## src/rtl/step_enable_gen_if.sv

```systemverilog
// Signal bundle between the clock visualizer, the operator controls and the core enables.
interface step_enable_gen_if #(
  parameter int unsigned CNT_W = 16
);
  logic             s_clk;
  logic             run_sw;
  logic             step_btn;
  logic             cpu_en;
  logic             running;
  logic [CNT_W-1:0] step_count;

  modport master (
    output s_clk, run_sw, step_btn,
    input  cpu_en, running, step_count
  );

  modport slave (
    input  s_clk, run_sw, step_btn,
    output cpu_en, running, step_count
  );
endinterface

```

## src/rtl/step_enable_gen.sv

```systemverilog
// Re-times the slow visual clock into single-cycle cpu_en pulses on clk, with
// run/pause from a switch and single-step from a debounced push button.
module step_enable_gen #(
  parameter int unsigned SYNC_STAGES     = 2,
  parameter int unsigned DEBOUNCE_CYCLES = 1_000_000,
  parameter int unsigned CNT_W           = 16
) (
  input  logic             clk,
  input  logic             rst,
  step_enable_gen_if.slave bus
);

  localparam int unsigned     DB_W    = (DEBOUNCE_CYCLES > 1) ? $clog2(DEBOUNCE_CYCLES) : 1;
  localparam logic [DB_W-1:0] DB_LAST = DB_W'(DEBOUNCE_CYCLES - 1);

  typedef enum logic [1:0] {PAUSED, RUN, STEP} state_t;

  logic [SYNC_STAGES-1:0] s_chain;
  logic [SYNC_STAGES-1:0] run_chain;
  logic [SYNC_STAGES-1:0] btn_chain;
  logic                   s_sync;
  logic                   s_prev;
  logic                   run_s;
  logic                   btn_s;
  logic                   tick;

  logic [DB_W-1:0]        db_cnt;
  logic                   stable;
  logic                   press;

  state_t                 state;
  logic                   cpu_en_q;
  logic                   running_q;
  logic [CNT_W-1:0]       step_count_q;

  assign s_sync = s_chain[SYNC_STAGES-1];
  assign run_s  = run_chain[SYNC_STAGES-1];
  assign btn_s  = btn_chain[SYNC_STAGES-1];
  assign tick   = s_sync & ~s_prev;

  // s_clk history loads all ones so a level already high at reset release is not an edge.
  always_ff @(posedge clk) begin
    if (rst) begin
      s_chain   <= '1;
      s_prev    <= 1'b1;
      run_chain <= '0;
      btn_chain <= '0;
    end else begin
      s_chain   <= {s_chain[SYNC_STAGES-2:0], bus.s_clk};
      s_prev    <= s_sync;
      run_chain <= {run_chain[SYNC_STAGES-2:0], bus.run_sw};
      btn_chain <= {btn_chain[SYNC_STAGES-2:0], bus.step_btn};
    end
  end

  always_ff @(posedge clk) begin
    if (rst) begin
      db_cnt <= '0;
      stable <= 1'b0;
      press  <= 1'b0;
    end else begin
      press <= 1'b0;
      if (btn_s == stable) begin
        db_cnt <= '0;
      end else if (db_cnt == DB_LAST) begin
        stable <= btn_s;
        db_cnt <= '0;
        press  <= btn_s;
      end else begin
        db_cnt <= db_cnt + DB_W'(1);
      end
    end
  end

  // cpu_en looks at the current state, so the tick that leaves STEP or RUN is still issued.
  always_ff @(posedge clk) begin
    if (rst) begin
      state        <= PAUSED;
      running_q    <= 1'b0;
      cpu_en_q     <= 1'b0;
      step_count_q <= '0;
    end else begin
      cpu_en_q     <= tick & ((state == RUN) || (state == STEP));
      step_count_q <= step_count_q + CNT_W'(cpu_en_q);
      case (state)
        PAUSED: begin
          if (run_s) begin
            state     <= RUN;
            running_q <= 1'b1;
          end else begin
            if (press) state <= STEP;
            running_q <= 1'b0;
          end
        end
        RUN: begin
          if (!run_s) begin
            state     <= PAUSED;
            running_q <= 1'b0;
          end else begin
            running_q <= 1'b1;
          end
        end
        STEP: begin
          if (run_s) begin
            state     <= RUN;
            running_q <= 1'b1;
          end else begin
            if (tick) state <= PAUSED;
            running_q <= 1'b0;
          end
        end
        default: begin
          state     <= PAUSED;
          running_q <= 1'b0;
        end
      endcase
    end
  end

  assign bus.cpu_en     = cpu_en_q;
  assign bus.running    = running_q;
  assign bus.step_count = step_count_q;

endmodule

```

## src/flat_wrapper.sv

```systemverilog
// flat-port wrapper written by rule: the top's interface ports become plain ports
module step_enable_gen_flat 
#(
  parameter int unsigned SYNC_STAGES     = 2,
  parameter int unsigned DEBOUNCE_CYCLES = 1_000_000,
  parameter int unsigned CNT_W           = 16
)
  (clk, rst, bus_s_clk, bus_run_sw, bus_step_btn, bus_cpu_en, bus_running, bus_step_count);
  step_enable_gen_if #(.CNT_W(CNT_W)) bus_i ();
  input  logic clk;
  input  logic rst;
  input wire logic [$bits(bus_i.s_clk)-1:0] bus_s_clk;
  input wire logic [$bits(bus_i.run_sw)-1:0] bus_run_sw;
  input wire logic [$bits(bus_i.step_btn)-1:0] bus_step_btn;
  output wire logic [$bits(bus_i.cpu_en)-1:0] bus_cpu_en;
  output wire logic [$bits(bus_i.running)-1:0] bus_running;
  output wire logic [$bits(bus_i.step_count)-1:0] bus_step_count;
  assign bus_i.s_clk = bus_s_clk;
  assign bus_i.run_sw = bus_run_sw;
  assign bus_i.step_btn = bus_step_btn;
  assign bus_cpu_en = bus_i.cpu_en;
  assign bus_running = bus_i.running;
  assign bus_step_count = bus_i.step_count;
  step_enable_gen #(.SYNC_STAGES(SYNC_STAGES), .DEBOUNCE_CYCLES(DEBOUNCE_CYCLES), .CNT_W(CNT_W)) u_core (.clk(clk), .rst(rst), .bus(bus_i));
endmodule
```

## config.mk

```make
export PLATFORM = ihp-sg13g2
export DESIGN_NAME = step_enable_gen_flat
export DESIGN_NICKNAME = d
export VERILOG_FILES = /design/src/rtl/step_enable_gen_if.sv /design/src/rtl/step_enable_gen.sv /design/src/flat_wrapper.sv
export SDC_FILE = /design/constraint.sdc
export NUM_CORES = 1
export LEC_CHECK = 0
export BUFFER_PORTS_ARGS = -buffer_cell sg13g2_buf_2
export CAP_MARGIN = 20
export CORE_MARGIN = 20
export CORE_UTILIZATION = 50
export DETAILED_ROUTE_END_ITERATION = 10
export GPL_TIMING_DRIVEN = 0
export HOLD_SLACK_MARGIN = 0.1
export PLACE_DENSITY = 0.71
export SYNTH_ARGS = -nofsm -noshare
export SYNTH_HDL_FRONTEND = slang
export SYNTH_SLANG_ARGS = --single-unit
export TNS_END_PERCENT = 1
```

## constraint.sdc

```tcl
create_clock -name clk -period 1.8 [get_ports clk]
set_input_delay 0.27 -clock clk [delete_from_list [all_inputs] [get_ports clk]]
set_output_delay 0.27 -clock clk [all_outputs]
set_load 0.03 [all_outputs]
```

==> reports/metrics.csv, run 1 <==
metric;value;unit
row_count;23;
cp_cell_sequence;nand4_1, buf_4, buf_1, nor4_2, mux2_1, nor4_1;
yosys_warnings;1;
p_leak;202.0;nW
tritoncts;done;
internal_power;0.001675;W
drt_iter0_drc;82;
grt_max_degree;9;
synthCells;227;
timing.hold.ws;0.1901;ns
cp_top_family;simple AND/OR/NAND/NOR gates;
rsz0062_at_grt;no;
fin_nets;322;
grt_antenna_before_repair;0;
clock_sinks;49;
power_density;386.2;nW/um^2
dp_hpwl;4.764;mm
synth_area;4246;um^2
ys_ff_latch;49;
critPathSlowestCell;nor4_2;
seqCellArea;2400;um^2
drv_cap;0;
nFillCells;411;
die_area;17460;um^2
h-tree-depth;3;
critPathArrivalTime;1.63;ns
clockBufferDepth;2;
ctsResizeCount;0;
ant_nets;0;
clockPowerShare;22.5;%
worst_ir_drop_vdd;2.133;mV
p_sw;0.0002669;W
seq_area_frac_synth;56.54;%
routed-wl-metal4;77;um
portBuffers;22;
run_status;finished, final reports clean;
slew_violations;0;
fin_worst_skew;0.004677;ns
relSlewSlack;85.68;%
cts_setup_buffers;0;
grt.overflow.total;0;
grt_pass1_vias;1721;
required;1.88;ns
critPathMaxStageDelay;0.34;ns
period_minus_slack;1.550;ns
pwr-share-seq;75.8;%
clockRootBuffer;buf_4;
holdBufCountCts;0;
initial_core_util;53.27;%
ys_types;29;
hold_viol;0;
critical_path.max_fanout;8;
die_w;132.2;um
crit_buf_inv;2;
fmax;0.6451;GHz
wire_per_inst;19.48;um
gp_congestion;0.4937;
setup_viol;0;
p_sw_share;13.74;%
diodes;0;
final.setup.tns;0;ns
ios;23;
vias;1677;
drt_pass1_iterations;4;
wl_metal2;3.297;mm
drt-total-wl;6.274;mm
worst-slew-pin-transition;0.3591;ns
grt_pass1_wl;10.40;mm
final.period_utilization;86.12;%
hold_class;input port to flip-flop;
path_class;flip-flop to flip-flop;
die_h;132.2;um
drc;0;
drv_fanout;0;
drive_gt1_share;12.11;%
avgSynthCellArea;18.70;um^2
finalPower;0.001942;W
multi_input_area;1680;um^2
combPwrFrac;1.8;%
taps;0;
clk_pin_slew_worst_paths;0.05;ns
cts_made_buffers;9;
wl_metal3;2.899;mm
cp-end-kind;flip-flop;
core;7971;um^2
startpoint_type;flip-flop;
syn_to_final_growth;18.42;%
viasPerCell;5.208;
insertion_delay;0.23;ns
track_usage;5.225;%
## synthesized netlist by cell type
cell type,number,area [um^2]
nor2b_1,8,72.58
or3_2,1,14.52
nand3b_1,1,12.70
a21o_1,1,12.70
inv_1,11,59.88
and4_1,4,58.06
nand3_1,8,72.58
tiehi,1,7.258
xor2_1,10,145.2
nor4_1,13,141.5
nor2_1,18,130.6
mux2_1,6,108.9
o21ai_1,6,54.43
buf_4,2,29.03
a21oi_1,7,63.50
buf_1,7,50.80
nor4_2,1,21.77
nand4_1,10,108.9
or3_1,4,50.80
xnor2_1,16,232.2
nand2_1,8,58.06
dfrbpq_1,49,2400
buf_2,2,18.14
and2_1,4,36.29
and3_1,2,25.40
nand2b_1,3,27.22
nor3_1,19,172.4
nor3_2,2,32.66
or2_1,3,27.22
## layout make-up
cell class / count / area share [%]
inverters: 11 / 1.191
flip-flops and latches: 49 / 47.74
multi-input cells: 155 / 33.42
clock inverters: 7 / 0.7578
clock buffers: 9 / 2.598
tie cells: 49 / 7.073
plain buffers: 11 / 1.949
repair buffers: 31 / 5.269
## metrics by stage
| step | instance area (um^2) | std cells | util, % | setup WS, ns |
|---|---|---|---|---|
| floorplan | 4594 | 275 | - | 0.6085 |
| global placement | 4794 | 297 | 60.14 | 0.4589 |
| detailed placement | 4859 | 306 | 60.96 | 0.3016 |
| CTS | 5028 | 322 | 63.08 | 0.2782 |
| global route | 5028 | 322 | 63.08 | 0.1781 |
| finish | 5028 | 322 | 63.08 | 0.2498 |
## state kept, by name, indices dropped and copies added (netlist names)
register / cells
u_core.run_chain: 2
u_core.db_cnt: 20
u_core.stable: 1
u_core.s_chain: 2
u_core.bus.step_count: 16
u_core.bus.cpu_en: 1
u_core.s_prev: 1
u_core.btn_chain: 2
u_core.bus.running: 1
u_core.press: 1
u_core.state: 2
## power by group through the flow
| stage | Sequential [W] | Combinational, W | Clock [W] |
|---|---|---|---|
| 3_5_place_dp | 0.00149 | 0.0000336 | 0 |
| 4_1_cts | 0.00147 | 0.0000337 | 0.000457 |
| 2_1_floorplan | 0.00149 | 0.0000224 | 0 |
| 5_1_grt | 0.00147 | 0.0000406 | 0.000492 |
| 6_report | 0.00147 | 0.0000344 | 0.000436 |
| 3_3_place_gp | 0.00149 | 0.0000305 | 0 |
## cells in the final DEF, fill, tap and decap left out
cell type / count
a21o_1: 1
a21oi_1: 7
and2_1: 4
and3_1: 2
and4_1: 4
buf_1: 16
buf_2: 24
buf_4: 11
dfrbpq_1: 49
inv_1: 18
mux2_1: 6
nand2_1: 8
nand2b_1: 3
nand3_1: 8
nand3b_1: 1
nand4_1: 10
nor2_1: 18
nor2b_1: 8
nor3_1: 19
nor3_2: 2
nor4_1: 13
nor4_2: 1
o21ai_1: 6
or2_1: 3
or3_1: 4
or3_2: 1
tiehi: 49
xnor2_1: 16
xor2_1: 10
## cell families after synthesis
| logic type | share of synthesized area, % |
|---|---|
| XOR/XNOR | 8.889 |
| buffers and inverters | 3.718 |
| flip-flops | 56.54 |
| AND/OR/NAND/NOR | 25.04 |
| AO/OA/AOI/OAI | 3.077 |
| other | 0.1709 |
| multiplexers | 2.564 |
## final timing paths
check              startpoint             endpoint  slack [ns]  depth (start not counted)
max          u_core.db_cnt[0]    u_core.db_cnt[19]        0.25                          6
min reg2reg     u_core.s_prev    u_core.bus.cpu_en        0.26                          1
min                bus_run_sw  u_core.run_chain[0]        0.19                          2
max reg2reg  u_core.db_cnt[0]    u_core.db_cnt[19]        0.25                          6
## per-layer routing
| layer | vias to the layer above | global-route usage [%] | part of all wire, % |
|---|---|---|---|
| Metal4 | 0 | 0 | 1.2 |
| Metal3 | 11 | 8.618 | 46 |
| Metal2 | 705 | 12.78 | 53 |
| Metal5 | - | 0 | 0 |
| Metal1 | 961 | - | - |
Note: power is estimated with default switching activity, not from simulation.
==> run 2: changes to the inputs <==
--- a/config.mk
+++ b/config.mk
@@ -12,7 +12,7 @@
 export DETAILED_ROUTE_END_ITERATION = 10
 export GPL_TIMING_DRIVEN = 0
 export HOLD_SLACK_MARGIN = 0.1
-export PLACE_DENSITY = 0.71
+export PLACE_DENSITY = 0.73
 export SYNTH_ARGS = -nofsm -noshare
 export SYNTH_HDL_FRONTEND = slang
 export SYNTH_SLANG_ARGS = --single-unit
==> reports/metrics.csv, run 2 (synthesized netlist as in run 1, its figures left out) <==
metric;value;unit;change
run_status;finished, final reports clean;;
hold_class;input port to flip-flop;;
slew_violations;0;;unchanged
period_minus_slack;1.502;ns;-0.04771 ns
h-tree-depth;3;;unchanged
grt_max_degree;9;;unchanged
nFillCells;415;;+0.97%
syn_to_final_growth;18.42;%;unchanged
fin_nets;322;;unchanged
fin_worst_skew;0.004466;ns;-0.0002107 ns
ctsResizeCount;0;;unchanged
worst_ir_drop_vdd;4.557;mV;+110%
drt_pass1_iterations;4;;unchanged
cts_made_buffers;9;;unchanged
relSlewSlack;85.77;%;+0.086 points
insertion_delay;0.23;ns;about the same
p_sw_share;14.17;%;+0.43 points
clockPowerShare;22.8;%;+0.3 points
viasPerCell;5.289;;+1.6%
dp_hpwl;4.862;mm;+2.0%
hold_viol;0;;unchanged
cp-end-kind;flip-flop;;
regMostFlops;u_core.db_cnt;;
diodes;0;;unchanged
final.setup.tns;0;ns;unchanged
taps;0;;unchanged
drt_iter0_drc;54;;-34%
holdBufCountCts;0;;unchanged
worst-slew-pin-transition;0.3569;ns;-0.002154 ns
die_h;132.2;um;unchanged
pwr-share-seq;75.4;%;-0.4 points
tritoncts;done;;
wl_metal2;3.471;mm;+5.3%
core;7971;um^2;unchanged
startpoint_type;flip-flop;;
rsz0062_at_grt;no;;
critical_path.max_fanout;8;;unchanged
wl_metal3;2.940;mm;+1.4%
initial_core_util;53.27;%;unchanged
final.period_utilization;83.47;%;-2.7 points
grt_pass1_vias;1854;;+7.7%
highest_layer;Metal4;;
wire_per_inst;20.03;um;+2.8%
clockRootBuffer;buf_4;;
die_w;132.2;um;unchanged
fmax;0.6656;GHz;+3.2%
combPwrFrac;1.8;%;about the same
drt-total-wl;6.449;mm;+2.8%
mostFrequentLayoutCells;dfrbpq_1 (49), tiehi (49), buf_2 (24);;
track_usage;5.492;%;+0.27 points
setup_viol;0;;unchanged
required;1.89;ns;about the same
largest_reg_flops;20;;unchanged
drv_fanout;0;;unchanged
grt_pass1_wl;10.95;mm;+5.3%
power_density;388.1;nW/um^2;+0.48%
drive_gt1_share;12.11;%;unchanged
clk_pin_slew_worst_paths;0.05;ns;about the same
portBuffers;22;;unchanged
finalPower;0.001951;W;+0.48%
grt_antenna_before_repair;0;;unchanged
fin_util;63.08;%;unchanged
grt.overflow.total;0;;unchanged
critPathArrivalTime;1.59;ns;-0.04 ns
cts_setup_buffers;0;;unchanged
row_count;23;;unchanged
routed-wl-metal4;37;um;-52%
clock_sinks;49;;unchanged
die_area;17460;um^2;unchanged
drc;0;;unchanged
internal_power;0.001674;W;about the same
drv_cap;0;;unchanged
ios;23;;unchanged
p_sw;0.0002765;W;+3.6%
gp_congestion;0.4936;;about the same
clockBufferDepth;2;;unchanged
p_leak;200.0;nW;-0.98%
vias;1703;;+1.6%
ant_nets;0;;unchanged
placed_cell_area;4859;um^2;unchanged
timing.hold.ws;0.1878;ns;-0.002247 ns
path_class;flip-flop to flip-flop;;
final_area;5028;um^2;unchanged
==> run 2: cell counts in the layout (fill, tap and decap cells not counted) <==
No cell type changed its count.
==> run 2: layer usage <==
metal   vias up  track usage [%]
Metal2      735            13.21
Metal1      960                -
Metal3        8            9.225
Metal4        0                0
Metal5        -                0
==> run 2: worst max-delay path, cell delays in order, from the launching register on <==
cell and delay, ns:
dfrbpq_1 0.25, nand4_1 0.18, buf_4 0.12, buf_1 0.15
nor4_2 0.31, mux2_1 0.23, nor4_1 0.13
==> run 2: through the flow <==
step	setup WS (ns)	instances
after CTS	0.2778	322
after global placement	0.4740	297
after global routing	0.1659	322
after detailed placement	0.2984	306
final	0.2976	322
after floorplan	0.6085	275
==> run 2: final timing paths <==
path	endpoint	from	slack [ns]	depth (start not counted)
worst max register to register	u_core.db_cnt[19]	u_core.db_cnt[0]	0.30	6
worst min register to register	u_core.run_chain[1]	u_core.run_chain[0]	0.26	1
worst max-delay path	u_core.db_cnt[19]	u_core.db_cnt[0]	0.30	6
worst min-delay path	u_core.run_chain[0]	bus_run_sw	0.19	2
==> run 2: cell type report <==
type                       count  area [um^2]  share of cell area, %
tie                           49        355.6                  7.073
buffer                        11        97.98                  1.949
timing repair buffer          31        264.9                  5.269
multi-input combinational    155         1680                  33.42
sequential                    49         2400                  47.74
inverter                      11        59.88                  1.191
clock buffer                   9        130.6                  2.598
clock inverter                 7        38.10                 0.7578
==> run 2: power groups by stage <==
stage	clock (W)	sequential (W)	combinational, W
floorplan	0	0.00149	0.0000224
global placement	0	0.00149	0.0000304
detailed placement	0	0.00149	0.0000337
CTS	0.000463	0.00147	0.0000340
global route	0.000498	0.00147	0.0000412
finish	0.000445	0.00147	0.0000348
==> run 3: changes to the inputs <==
--- a/config.mk
+++ b/config.mk
@@ -12,7 +12,7 @@
 export DETAILED_ROUTE_END_ITERATION = 10
 export GPL_TIMING_DRIVEN = 0
 export HOLD_SLACK_MARGIN = 0.1
-export PLACE_DENSITY = 0.73
+export PLACE_DENSITY = 0.76
 export SYNTH_ARGS = -nofsm -noshare
 export SYNTH_HDL_FRONTEND = slang
 export SYNTH_SLANG_ARGS = --single-unit
==> constraint.sdc (replaced) <==
create_clock -name clk -period 1.3 [get_ports clk]
set_input_delay 0.195 -clock clk [delete_from_list [all_inputs] [get_ports clk]]
set_output_delay 0.195 -clock clk [all_outputs]
set_load 0.03 [all_outputs]
==> reports/metrics.csv, run 3 (synthesized netlist as in run 1, its figures left out) <==
metric;value;unit;change
vias;1763;;+3.5%
clockBufferDepth;2;;unchanged
drv_fanout;0;;unchanged
fin_cells;329;;+2.2%
grt_antenna_before_repair;0;;unchanged
fin_nets;329;;+2.2%
grt_max_degree;9;;unchanged
worst_ir_drop_vdd;3.954;mV;-13%
final.setup.tns;0;ns;unchanged
viasPerCell;5.359;;+1.3%
critPathMaxStageDelay;0.23;ns;-0.08 ns
die_h;132.2;um;unchanged
hold_path_depth;2;;unchanged
finalPower;0.002696;W;+38%
critPathArrivalTime;1.37;ns;-0.22 ns
grt_pass1_wl;10.89;mm;-0.53%
hold_class;input port to flip-flop;;
worstReg2RegStart;u_core.db_cnt[16];;
fin_worst_skew;0.004011;ns;-0.0004551 ns
clock_sinks;49;;unchanged
place_ws;-0.2216;ns;-0.5200 ns
period_minus_slack;1.252;ns;-0.2501 ns
clk_pin_slew_worst_paths;0.05;ns;about the same
gp_congestion;0.5018;;+1.7%
die_w;132.2;um;unchanged
core;7971;um^2;unchanged
cp_cell_sequence;and3_1, and3_1, and4_1, buf_4, buf_2, mux2_1;;
cts_made_buffers;9;;unchanged
run_status;finished, final reports clean;;
holdPathEnd;u_core.s_chain[0];;
hold_viol;0;;unchanged
final.period_utilization;96.33;%;+13 points
min_from;bus_s_clk;;
path_class;flip-flop to flip-flop;;
drv_cap;0;;unchanged
r2r_cells;6;;unchanged
tritoncts;done;;
fmax;0.7985;GHz;+20%
slew_violations;0;;unchanged
grt.overflow.total;0;;unchanged
r2r_end;u_core.stable;;
power_density;519.1;nW/um^2;+34%
worst-slew-pin-transition;0.3540;ns;-0.002892 ns
rsz0062_at_grt;yes;;
dp_hpwl;4.991;mm;+2.7%
critPathSlowestCell;dfrbpq_1;;
mostFrequentLayoutCells;tiehi (49), dfrbpq_1 (42), buf_2 (26);;
reg2reg_slack;0.05;ns;-0.25 ns
row_count;23;;unchanged
clockRootBuffer;buf_4;;
cp-end-kind;flip-flop;;
diodes;0;;unchanged
relSlewSlack;85.88;%;+0.12 points
place_inst;306;;unchanged
drive_gt1_share;17.02;%;+4.9 points
grt_pass1_vias;1810;;-2.4%
ios;23;;unchanged
taps;0;;unchanged
final.setup.worst_slack;0.04769;ns;-0.2499 ns
initial_core_util;53.27;%;unchanged
critical_path.max_fanout;8;;unchanged
insertion_delay;0.23;ns;about the same
setup_viol;0;;unchanged
largest_reg_flops;20;;unchanged
drc;0;;unchanged
drt_pass1_iterations;5;;+1
syn_to_final_growth;22.35;%;
startpoint_type;flip-flop;;
drt-total-wl;6.781;mm;+5.1%
wire_per_inst;20.61;um;+2.9%
required;1.42;ns;-0.47 ns
regMostFlops;u_core.db_cnt;;
die_area;17460;um^2;unchanged
ant_nets;0;;unchanged
drt_iter0_drc;113;;+110%
mostFrequentLayoutCell;tiehi;;
portBuffers;22;;unchanged
track_usage;5.567;%;+0.075 points
p_leak;195.1;nW;-2.5%
h-tree-depth;3;;unchanged
crit_path_frequent_cell;and3_1;;
[run 3: changes by cell type in the layout (fill, tap and decap cells not counted), moves of 2 or more]
cell,delta
nor4_2,+5
dfrbpq_1,-7
buf_2,+2
dlygate4sd3_1,+2
dfrbpq_2,+7
nor4_1,-5
[run 3: power breakdown]
part	total (W)	switching, W	internal (W)
Combinational	0.0000531	0.0000353	0.0000177
Clock	0.000605	0.000333	0.000271
Sequential	0.00204	0.00000394	0.00203
Total	0.00270	0.000372	0.00232
[run 3: final cells by class]
class | instances | area [um^2]
Timing Repair Buffer | 38 | 361.1
Clock inverter | 7 | 38.10
Multi-Input combinational cell | 155 | 1738
Fill cell | 396 | 2776
Sequential cell | 49 | 2413
Clock buffer | 9 | 130.6
Inverter | 11 | 59.88
Buffer | 11 | 97.98
Tie cell | 49 | 355.6
[run 3: worst max-delay path: cells and delay by family, from the launching register on]
kind                   cells  cell delay [ns]
buffers and inverters      2             0.24
DFF                        1             0.23
muxes                      1             0.19
and+or+nand+nor            3             0.48
[run 3: worst max path at each step]
| stage | from | endpoint | cells after the start |
|---|---|---|---|
| 2_1_floorplan | u_core.bus.step_count[7] | u_core.bus.step_count[15] | 4 |
| 5_1_grt | u_core.db_cnt[0] | u_core.db_cnt[19] | 7 |
| 3_5_place_dp | u_core.db_cnt[0] | u_core.db_cnt[19] | 6 |
| 6_report | u_core.db_cnt[16] | u_core.stable | 6 |
| 4_1_cts | u_core.db_cnt[6] | u_core.db_cnt[18] | 7 |
| 3_3_place_gp | u_core.db_cnt[0] | u_core.db_cnt[18] | 5 |
[run 3: through the flow]
| step | instance area (um^2) | hold WS (ns) | util, % |
|---|---|---|---|
| floorplan | 4594 | 0.2346 | - |
| global placement | 4794 | 0.2445 | 60.14 |
| detailed placement | 4859 | 0.2430 | 60.96 |
| CTS | 5062 | 0.1025 | 63.51 |
| global route | 5195 | 0.1189 | 65.17 |
| finish | 5195 | 0.1354 | 65.17 |
[run 3: layer usage]
| metal | wire (um) | up-vias | GRT usage (%) |
|---|---|---|---|
| Metal5 | 7 | - | 0 |
| Metal4 | 142 | 2 | 0 |
| Metal3 | 2879 | 38 | 8.861 |
| Metal2 | 3752 | 745 | 14.05 |
| Metal1 | - | 978 | - |
[run 3: repair_timing]
item	4_1_cts	5_1_grt
hold buffers	0	2
gates resized for setup	7	12
pin swaps	2	7
setup endpoints to repair	5	8
hold endpoints to repair	0	2
setup buffers	1	4
cloned	0	0
